### src/rtl/multibyte_add_ctrl.sv
// Byte-serial sequencer that drives one external 8-bit adder to add two NBYTES-wide operands, LSB byte first.
// Optional feature macro OVERFLOW_FLAG_EN adds a registered two's-complement overflow output ovf.
module multibyte_add_ctrl #(
  parameter int NBYTES = 4
) (
  input  logic                  clk,
  input  logic                  reset_n,
  input  logic                  start,
  input  logic [8*NBYTES-1:0]   a,
  input  logic [8*NBYTES-1:0]   b,
  input  logic                  cin,
  output logic                  busy,
  output logic                  done,
  output logic [8*NBYTES-1:0]   sum,
  output logic                  cout,
`ifdef OVERFLOW_FLAG_EN
  output logic                  ovf,
`endif
  output logic [7:0]            add_a,
  output logic [7:0]            add_b,
  output logic                  add_cin,
  input  logic [7:0]            add_sum,
  input  logic                  add_cout
);

  localparam int IDX_W = (NBYTES > 1) ? $clog2(NBYTES) : 1;
  localparam logic [IDX_W-1:0] LAST_IDX = IDX_W'(NBYTES - 1);

  typedef enum logic [1:0] {IDLE, RUN, DONE} state_t;

  state_t                  state_q, state_d;
  logic [IDX_W-1:0]        idx_q, idx_d;
  logic                    carry_q, carry_d;
  logic [NBYTES-1:0][7:0]  a_q, a_d;
  logic [NBYTES-1:0][7:0]  b_q, b_d;
  logic [NBYTES-1:0][7:0]  sum_q, sum_d;
  logic                    cout_q, cout_d;
  logic                    busy_q, busy_d;
  logic                    done_q, done_d;
`ifdef OVERFLOW_FLAG_EN
  logic                    ovf_q, ovf_d;
`endif

  always_comb begin
    state_d = state_q;
    idx_d   = idx_q;
    carry_d = carry_q;
    a_d     = a_q;
    b_d     = b_q;
    sum_d   = sum_q;
    cout_d  = cout_q;
    busy_d  = busy_q;
    done_d  = 1'b0;
`ifdef OVERFLOW_FLAG_EN
    ovf_d   = ovf_q;
`endif
    case (state_q)
      IDLE, DONE: begin
        if (start) begin
          a_d     = a;
          b_d     = b;
          carry_d = cin;
          idx_d   = '0;
          state_d = RUN;
          busy_d  = 1'b1;
        end else begin
          state_d = IDLE;
          busy_d  = 1'b0;
        end
      end
      RUN: begin
        sum_d[idx_q] = add_sum;
        carry_d      = add_cout;
        idx_d        = idx_q + 1'b1;
        if (idx_q == LAST_IDX) begin
          cout_d  = add_cout;
`ifdef OVERFLOW_FLAG_EN
          // Signed overflow: equal operand signs but result sign differs.
          ovf_d   = (a_q[NBYTES-1][7] == b_q[NBYTES-1][7]) &&
                    (add_sum[7] != a_q[NBYTES-1][7]);
`endif
          idx_d   = '0;
          state_d = DONE;
          busy_d  = 1'b0;
          done_d  = 1'b1;
        end
      end
      default: begin
        state_d = IDLE;
        busy_d  = 1'b0;
      end
    endcase
  end

  // Adder operands come only from registers, so there is no combinational loop through the adder.
  always_comb begin
    add_a   = 8'h00;
    add_b   = 8'h00;
    add_cin = 1'b0;
    if (state_q == RUN) begin
      add_a   = a_q[idx_q];
      add_b   = b_q[idx_q];
      add_cin = carry_q;
    end
  end

  always_ff @(posedge clk or negedge reset_n) begin
    if (!reset_n) begin
      state_q <= IDLE;
      idx_q   <= '0;
      carry_q <= 1'b0;
      a_q     <= '0;
      b_q     <= '0;
      sum_q   <= '0;
      cout_q  <= 1'b0;
      busy_q  <= 1'b0;
      done_q  <= 1'b0;
`ifdef OVERFLOW_FLAG_EN
      ovf_q   <= 1'b0;
`endif
    end else begin
      state_q <= state_d;
      idx_q   <= idx_d;
      carry_q <= carry_d;
      a_q     <= a_d;
      b_q     <= b_d;
      sum_q   <= sum_d;
      cout_q  <= cout_d;
      busy_q  <= busy_d;
      done_q  <= done_d;
`ifdef OVERFLOW_FLAG_EN
      ovf_q   <= ovf_d;
`endif
    end
  end

  assign busy = busy_q;
  assign done = done_q;
  assign sum  = sum_q;
  assign cout = cout_q;
`ifdef OVERFLOW_FLAG_EN
  assign ovf  = ovf_q;
`endif

endmodule

### config.mk
export PLATFORM = asap7
export DESIGN_NAME = multibyte_add_ctrl
export DESIGN_NICKNAME = d
export VERILOG_FILES = /design/src/rtl/multibyte_add_ctrl.sv
export SDC_FILE = /design/constraint.sdc
export NUM_CORES = 1
export LEC_CHECK = 0
export BUFFER_PORTS_ARGS = -buffer_cell BUFx4_ASAP7_75t_R
export CORE_UTILIZATION = 43
export CORNER = TC
export CTS_CLUSTER_SIZE = 40
export DETAILED_ROUTE_END_ITERATION = 6
export HOLD_SLACK_MARGIN = 12.0
export PLACE_DENSITY = 0.76
export SYNTH_ARGS = -nofsm -noshare
export SYNTH_HDL_FRONTEND = slang
export SYNTH_SLANG_ARGS = --single-unit
### constraint.sdc
# times in ps, capacitances in fF
create_clock -name clk -period 470 [get_ports clk]
set_input_delay 23.5 -clock clk [delete_from_list [all_inputs] [get_ports clk]]
set_output_delay 23.5 -clock clk [all_outputs]
set_load 0.5 [all_outputs]
# [Word level (Yosys, flattened, before mapping)]
# Cells that the tools add are included.
[word_totals] romBits=0 out_inout_bits=52 latchBits=0 word_cells=56 mem_bits_rw=0 mem_count=0 input_bits=77 regBits=104
[op_classes] n_eq_ne=5 n_addsub=1 mul=0 n_shift=0 mux=23 magnitude_cmp=2 n_bitwise=0 n_reduce_logical=7 div=0
[ops] operator="8-bit 2-to-1 mux" count=5
[ops] operator="8-bit binary-select mux with 2-bit select" count=2
[ops] operator="32-bit bitwise mux" count=1
[ops] operator="8-bit demux with 2-bit select" count=1
[ops] operator="2-bit one-hot mux with 2 select lines" count=2
[ops] operator="1-bit 2-to-1 mux" count=7
[ops] operator="2-bit 2-to-1 mux" count=3
[ops] operator="2-bit AND reduction" count=3
[ops] operator="2-bit equality test (second input constant)" count=2
[ops] operator="2-bit != test (second input constant)" count=2
[ops] operator="1-bit one-hot mux with 2 select lines" count=2
[ops] operator="2-bit by 3-bit < comparator with 1-bit output (second input constant)" count=1
[ops] operator="2-bit by 1-bit adder with 2-bit output (second input constant)" count=1
[ops] operator="2-bit by 1-bit equality test with 1-bit output (second input constant)" count=1
[ops] operator="2-bit by 1-bit >= comparator with 1-bit output (second input constant)" count=1
[ops] operator="2-bit zero test" count=1
[ops] operator="2-bit nonzero test" count=1
[ops] operator="2-bit OR reduction" count=1
[ops] operator="1-bit logical AND" count=1

# [Depth between registers and ports, before layout]
# Gate-level depths: netlist (run 1).
[depth] word_depth=5 mapped_depth=5

# [Worst setup path before layout (run 1)]
# No wires, ideal clock.
[synth_timing] path_type="reg2out" startpoint="register state_q[0]" endpoint="output port add_a[0]" stages_incl_launch_ff=6 t_required_ps=446.5 slack_ps=252.4 path_buffers=2 arrival_time_ps=194.1 path_cell_list="DFFASRHQNx1 INVx2 BUFx6f AND2x4 BUFx2 OA21x2"
[synth_via] elab_chain_len=2
[synth_lines] element="start: declaration" line_no="31" text="state_t state_q, state_d;"
[synth_lines] element="start signal: assignment" line_no="122" text="state_q <= state_d;"
[synth_lines] element="2-bit by 1-bit equality test with 1-bit output" line_no="100" text="if (state_q == RUN) begin"
[synth_lines] element="8-bit 2-to-1 mux" line_no="100"
[synth_lines] element="end: declaration" line_no="19" text="output logic [7:0] add_a,"
# Every way passes these cells.

# [Worst setup path after layout (run 1)]
[layout_timing] startpoint="register idx_q[1]" endpoint="output port add_a[4]"
[layout_via] elab_chain_len=3
[layout_lines] element="start: declaration" line_no="32" text="logic [IDX_W-1:0] idx_q, idx_d;"
[layout_lines] element="start signal: assignment" line_no="123" text="idx_q <= idx_d;"
[layout_lines] element="8-bit binary-select mux with 2-bit select" line_no="101" text="add_a = a_q[idx_q];"
[layout_lines] element="8-bit 2-to-1 mux (implied by the code)" line_no="101"
[layout_lines] element="8-bit 2-to-1 mux" line_no="100"
# Every way passes these cells. The select of a mux whose other input is x is not followed.

==> flow_metrics.tcl, run 1 <==
set metrics [dict create \
    period_minus_slack_ps 399 \
    root_buffer "BUFx4" \
    yosysWarnings 1 \
    gr-total-overflow 0 \
    arrival_ps 376 \
    cts_hold_buffers 128 \
    clock_sinks 103 \
    crit_slowest_cell "DFFASRHQNx1" \
    final.period_utilization 0.849 \
    grt_pass1_wl_um 2750 \
    synth-compound-area-share 0.205 \
    r2r_slack_ps 123 \
    synth_seq_cells 103 \
    dpl.hpwl_um 1160 \
    ir_drop_uv 3170 \
    clk_pin_slew_ps 27 \
    synth_comb_area_leader "compound AO/OA/AOI/OAI gates" \
    final_nets 935 \
    r2r_end "idx_q[1]$_DFFE_PN0P_" \
    numCtsBuffers 9 \
    drc 0 \
    drtIter0Drc 165 \
    cts_setup_buffers 0 \
    syn_area_um2 74.8 \
    outcome "finished, final reports clean" \
    worst-path-max-fanout 27 \
    clock_latency_ps 65 \
    die-area_um2 231 \
    max_freq_ghz 2.51 \
    ant_nets 0 \
    cts_tree "built" \
    total_power_w 0.00138 \
    ios 129 \
    mostFrequentLayoutCell "BUFx2" \
    cp_cell_sequence "INVx3, OA211x2, OA21x2, BUFx4" \
    final_util 0.611 \
    drv_slew 0 \
    via_per_inst 6.46 \
    total_leakage_power_nw 72.5 \
    cts_resized 0 \
    synth_xor_area_frac 0 \
    worstMarginPinSlew_ps 316 \
    row_count 48 \
    layout_common_cells "BUFx2 (141), BUFx4 (137), DFFASRHQNx1 (103), TIEHIx1 (103), INVx1 (71)" \
    clock_tree.buffer_depth 2 \
    critical-path-max-stage-delay_ps 127 \
    crit_path_start_kind "register" \
    switching_share 0.342 \
    syn_inst 513 \
    portBuffers 128 \
    hp-class "input port to asynchronous set/reset pin" \
    htree_levels 3 \
    drive_gt1_frac 0.449 \
    drv_cap 0 \
    r2r-start "state_q[0]$_DFFE_PN0P_" \
    initial_core_util 0.440 \
    yosys.area_share.adder 0 \
    endpoint_kind "output port" \
    die_w_um 15.2 \
    intPower_w 0.000909 \
    vias 6179 \
    hold_viol_final 0 \
    postSynthAreaPerCell_um2 0.146 \
    grt_start_max_net_pins 104 \
    routed_wl_um 1740 \
    slew_headroom 0.0111 \
    grt_pass1_vias 5687 \
    hold_slack_ps 13.3 \
    track_usage 0.0923 \
    finClkSkew_ps 4.16 \
    finalSetupViolCount 0 \
    critical_path_class "register to output port" \
    power.density_nw_per_um2 13300 \
    first_pass_iters 4 \
    seqPwrFrac 0.370 \
    gp_congestion 0.582 \
    r2r_cells 4 \
    comb_power_share 0.529 \
    die_y_um 15.2 \
    antennaDiodeCount 0 \
    post_drt_wl_per_cell_um 1.82 \
    rsz0062_at_grt "false" \
    synth-simple-area-share 0.179 \
    required_ps 447 \
    clock_power_share 0.101 \
    tns_ps 0 \
    coreArea_um2 170 \
    switchingPower_w 0.000472 \
    synth_cell_types 28 \
    yosysSeqAreaShare 0.522 \
    area_delta_synth_final_pct 38.8 \
]
-- sequential cells by signal, indices dropped and copies added (netlist names) --
signal	count
a_q	32
b_q	32
sum	32
idx_q	2
state_q	2
carry_q	1
cout	1
done	1
-- per-stage QoR --
stage | cells | instance area [um2] | setup WS (ps)
detailed placement | 803 | 92.1 | 131
CTS | 944 | 103 | 67.4
floorplan | 615 | 79.3 | 252
global placement | 803 | 92.1 | 138
global route | 956 | 104 | 55.4
finish | 956 | 104 | 70.9
-- layout make-up --
type | instances | area [um2]
multi-input cells | 293 | 28.8
well taps | 96 | 2.80
fillers | 797 | 66.2
flip-flops and latches | 103 | 39.0
tie cells | 103 | 4.51
inverters | 73 | 3.24
clock buffers | 13 | 1.57
repair buffers | 275 | 23.9
-- worst max path at each step --
stage | from | endpoint | slack (ps) | cells after the start
floorplan | state_q[0]$_DFFE_PN0P_ | add_a[0] | 252 | 5
global placement | state_q[0]$_DFFE_PN0P_ | idx_q[1]$_DFFE_PN0P_ | 138 | 4
detailed placement | state_q[0]$_DFFE_PN0P_ | idx_q[1]$_DFFE_PN0P_ | 131 | 4
CTS | idx_q[1]$_DFFE_PN0P_ | add_a[4] | 67 | 4
global route | idx_q[1]$_DFFE_PN0P_ | add_a[5] | 55 | 4
finish | idx_q[1]$_DFFE_PN0P_ | add_a[4] | 71 | 4
-- metal layers --
metal / global-route usage / up-vias / wire, um
M6: 0 / 0 / 0
M5: 0.0253 / 0 / 56
M3: 0.183 / 470 / 850
M7: 0 / - / 0
M4: 0.0295 / 68 / 226
M2: 0.214 / 3312 / 606
M1: - / 2329 / -
-- power groups by stage --
stage | combinational (W) | sequential (W) | clock [W]
after floorplan | 0.000556 | 0.000500 | 0
after global placement | 0.000704 | 0.000518 | 0
after detailed placement | 0.000711 | 0.000519 | 0
after CTS | 0.000731 | 0.000511 | 0.000141
after global routing | 0.000768 | 0.000518 | 0.000148
final | 0.000731 | 0.000511 | 0.000139
-- synth_stat cells --
| library cell | instances | area (um2) |
|---|---|---|
| DFFASRHQNx1 | 103 | 39.0 |
| INVx1 | 71 | 3.11 |
| NAND2x1 | 65 | 5.69 |
| AO21x1 | 57 | 4.99 |
| OA21x2 | 50 | 5.10 |
| AND3x1 | 34 | 2.97 |
| OA211x2 | 32 | 3.73 |
| BUFx2 | 29 | 2.11 |
| AND5x1 | 24 | 2.80 |
| AND4x1 | 9 | 0.919 |
| AO21x2 | 8 | 0.816 |
| BUFx3 | 7 | 0.612 |
| BUFx6f | 6 | 0.875 |
| OR4x1 | 3 | 0.306 |
| OR3x1 | 2 | 0.175 |
| AND2x2 | 1 | 0.0875 |
| AND2x4 | 1 | 0.146 |
| AO221x1 | 1 | 0.146 |
| AO22x1 | 1 | 0.131 |
| AO31x2 | 1 | 0.233 |
| BUFx4f | 1 | 0.117 |
| INVx2 | 1 | 0.0583 |
| INVx3 | 1 | 0.0729 |
| NAND2x2 | 1 | 0.146 |
| NOR2x1 | 1 | 0.0875 |
| OA31x2 | 1 | 0.219 |
| OR2x2 | 1 | 0.0875 |
| TIEHIx1 | 1 | 0.0437 |
-- cells by family (layout without fill, tap and decap cells) --
kind of cell	after synthesis	after routing
AND/OR/NAND/NOR	142	142
other	1	103
AO/OA/AOI/OAI	151	151
flip-flops	103	103
buffers and inverters	116	361
-- critical path, delay by kind of cell (launching register included) --
family | cells | cell delay [ps]
AOI/OAI and AO/OA | 2 | 90
DFF | 1 | 127
buffers and inverters | 2 | 89
Power figures use the tool's default switching activity.
==> run 2, diff against run 1 <==
PLACE_DENSITY = 0.78   (was 0.76)
clock period = 360 ps   (was 470 ps; I/O delays follow)
==> run 2 against run 1 <==
Effect of this change: clock skew increased by 1.2 ps; flip-flop and latch count unchanged; clock power increased by 45%; hold slack improved by 4.7 ps; critical path depth unchanged; combinational power increased by 44%; register-to-register slack got worse by 47 ps; critical endpoint is now add_a[7]; largest cell class unchanged; largest power group unchanged; highest routed layer unchanged.
==> flow_metrics.tcl, run 2 (synthesized netlist as in run 1, its figures left out) <==
set metrics [dict create \
    outcome "finished, final reports clean" \
    r2r_slack_ps 76 \
    drtIter0Drc 265 \
    setup_ws_ps 9.67 \
    critical_path_class "register to output port" \
    comb_power_share 0.550 \
    ios 129 \
    clock_tree.buffer_depth 2 \
    post_drt_wl_per_cell_um 1.88 \
    pre_cts_ws_ps 85.8 \
    worstMarginPinSlew_ps 152 \
    final_util 0.635 \
    initial_core_util 0.440 \
    die_y_um 15.2 \
    fill_cells 799 \
    routed_wl_um 1890 \
    switchingPower_w 0.000659 \
    mostFrequentLayoutCell "BUFx2" \
    antennaDiodeCount 0 \
    cts_tree "built" \
    finalSetupViolCount 0 \
    period_minus_slack_ps 350 \
    hold_viol_final 0 \
    gp_congestion 0.605 \
    r2r-start "idx_q[0]$_DFFE_PN0P_" \
    drive_gt1_frac 0.479 \
    tns_ps 0 \
    intPower_w 0.00124 \
    portBuffers 128 \
    arrival_ps 332 \
    die_w_um 15.2 \
    area_delta_synth_final_pct 44.2 \
    hold_slack_ps 18.0 \
    required_ps 342 \
    grt_pass1_vias 6189 \
    finClkSkew_ps 5.33 \
    gr-total-overflow 0 \
    total_leakage_power_nw 76.9 \
    seqPwrFrac 0.345 \
    grt_pass1_wl_um 3000 \
    row_count 48 \
    startpoint "idx_q[1]$_DFFE_PN0P_" \
    vias 6516 \
    clock_latency_ps 67 \
    drc 0 \
    root_buffer "BUFx4" \
    cts_setup_buffers 0 \
    rsz0062_at_grt "false" \
    power.density_nw_per_um2 17600 \
    worst-path-max-fanout 27 \
    dpl.hpwl_um 1200 \
    drv_slew 0 \
    clock_sinks 103 \
    final.period_utilization 0.973 \
    via_per_inst 6.48 \
    first_pass_iters 4 \
    layout_common_cells "BUFx2 (186), BUFx4 (138), DFFASRHQNx1 (103), TIEHIx1 (103), INVx1 (71)" \
    switching_share 0.347 \
    slew_headroom 0.525 \
    crit_path_start_kind "register" \
    ant_nets 0 \
    final_nets 982 \
    drv_cap 0 \
    clock_power_share 0.106 \
    grt_start_max_net_pins 98 \
    numCtsBuffers 9 \
    htree_levels 3 \
    max_freq_ghz 2.85 \
    track_usage 0.101 \
    coreArea_um2 170 \
    clk_pin_slew_ps 30 \
    die-area_um2 231 \
    endpoint_kind "output port" \
    hp-class "input port to asynchronous set/reset pin" \
    ir_drop_uv 6810 \
]
[run 2: cell count changes in the layout (fill, tap and decap cells not counted)]
cell,previous run,this run
INVx4,0,3
BUFx10,2,4
BUFx2,141,186
BUFx4,137,138
BUFx3,6,4
BUFx6f,1,2
[run 2: cell type report]
class,instances,area [um2],share of cell area
Tap cell,96,2.80,0.0259
Clock buffer,13,1.60,0.0149
Multi-Input combinational cell,293,28.8,0.267
Clock inverter,3,0.262,0.00243
Tie cell,103,4.51,0.0418
Sequential cell,103,39.0,0.362
Timing Repair Buffer,322,27.7,0.256
Inverter,73,3.24,0.0300
[run 2: final timing paths]
kind                            cells past startpoint                   to
worst min-delay path                                5       done$_DFF_PN0_
min in group clk                                    4  sum[12]$_DFFE_PN0P_
max in group asynchronous                           5  a_q[15]$_DFFE_PN0P_
worst max register to register                      4   sum[4]$_DFFE_PN0P_
worst max-delay path                                4             add_a[7]
worst min register to register                      2  b_q[14]$_DFFE_PN0P_
[run 2: power groups by stage]
stage / Clock [W] / Combinational, W / Sequential (W)
after global placement: 0 / 0.000933 / 0.000664
after floorplan: 0 / 0.000726 / 0.000653
final: 0.000201 / 0.00105 / 0.000656
after global routing: 0.000211 / 0.00109 / 0.000664
after CTS: 0.000201 / 0.00103 / 0.000655
after detailed placement: 0 / 0.000945 / 0.000667
[run 2: critical path, cell delays in order (launching register included)]
cell	delay, ps
DFFASRHQNx1	98
BUFx3	50
OA211x2	55
OA21x2	25
BUFx4	25
[run 2: stage by stage]
step / cell area, um2 / total power, W / instances
after floorplan: 79.3 / 0.00138 / 615
after global placement: 92.4 / 0.00160 / 804
after detailed placement: 92.4 / 0.00161 / 804
after CTS: 106 / 0.00189 / 986
after global routing: 108 / 0.00197 / 1006
final: 108 / 0.00190 / 1006
[run 2: repair_timing]
| action | CTS | global route |
|---|---|---|
| hold buffers | 166 | 20 |
| endpoints found under the hold margin | 173 | 35 |
| setup endpoints to repair | 0 | 3 |
[run 2: routing by layer]
layer	global-route usage	wire length [um]	up-vias
M7	0	0	-
M6	0	0	0
M5	0.0296	61	0
M4	0.0305	232	74
M3	0.213	979	556
M2	0.217	619	3460
M1	-	-	2426
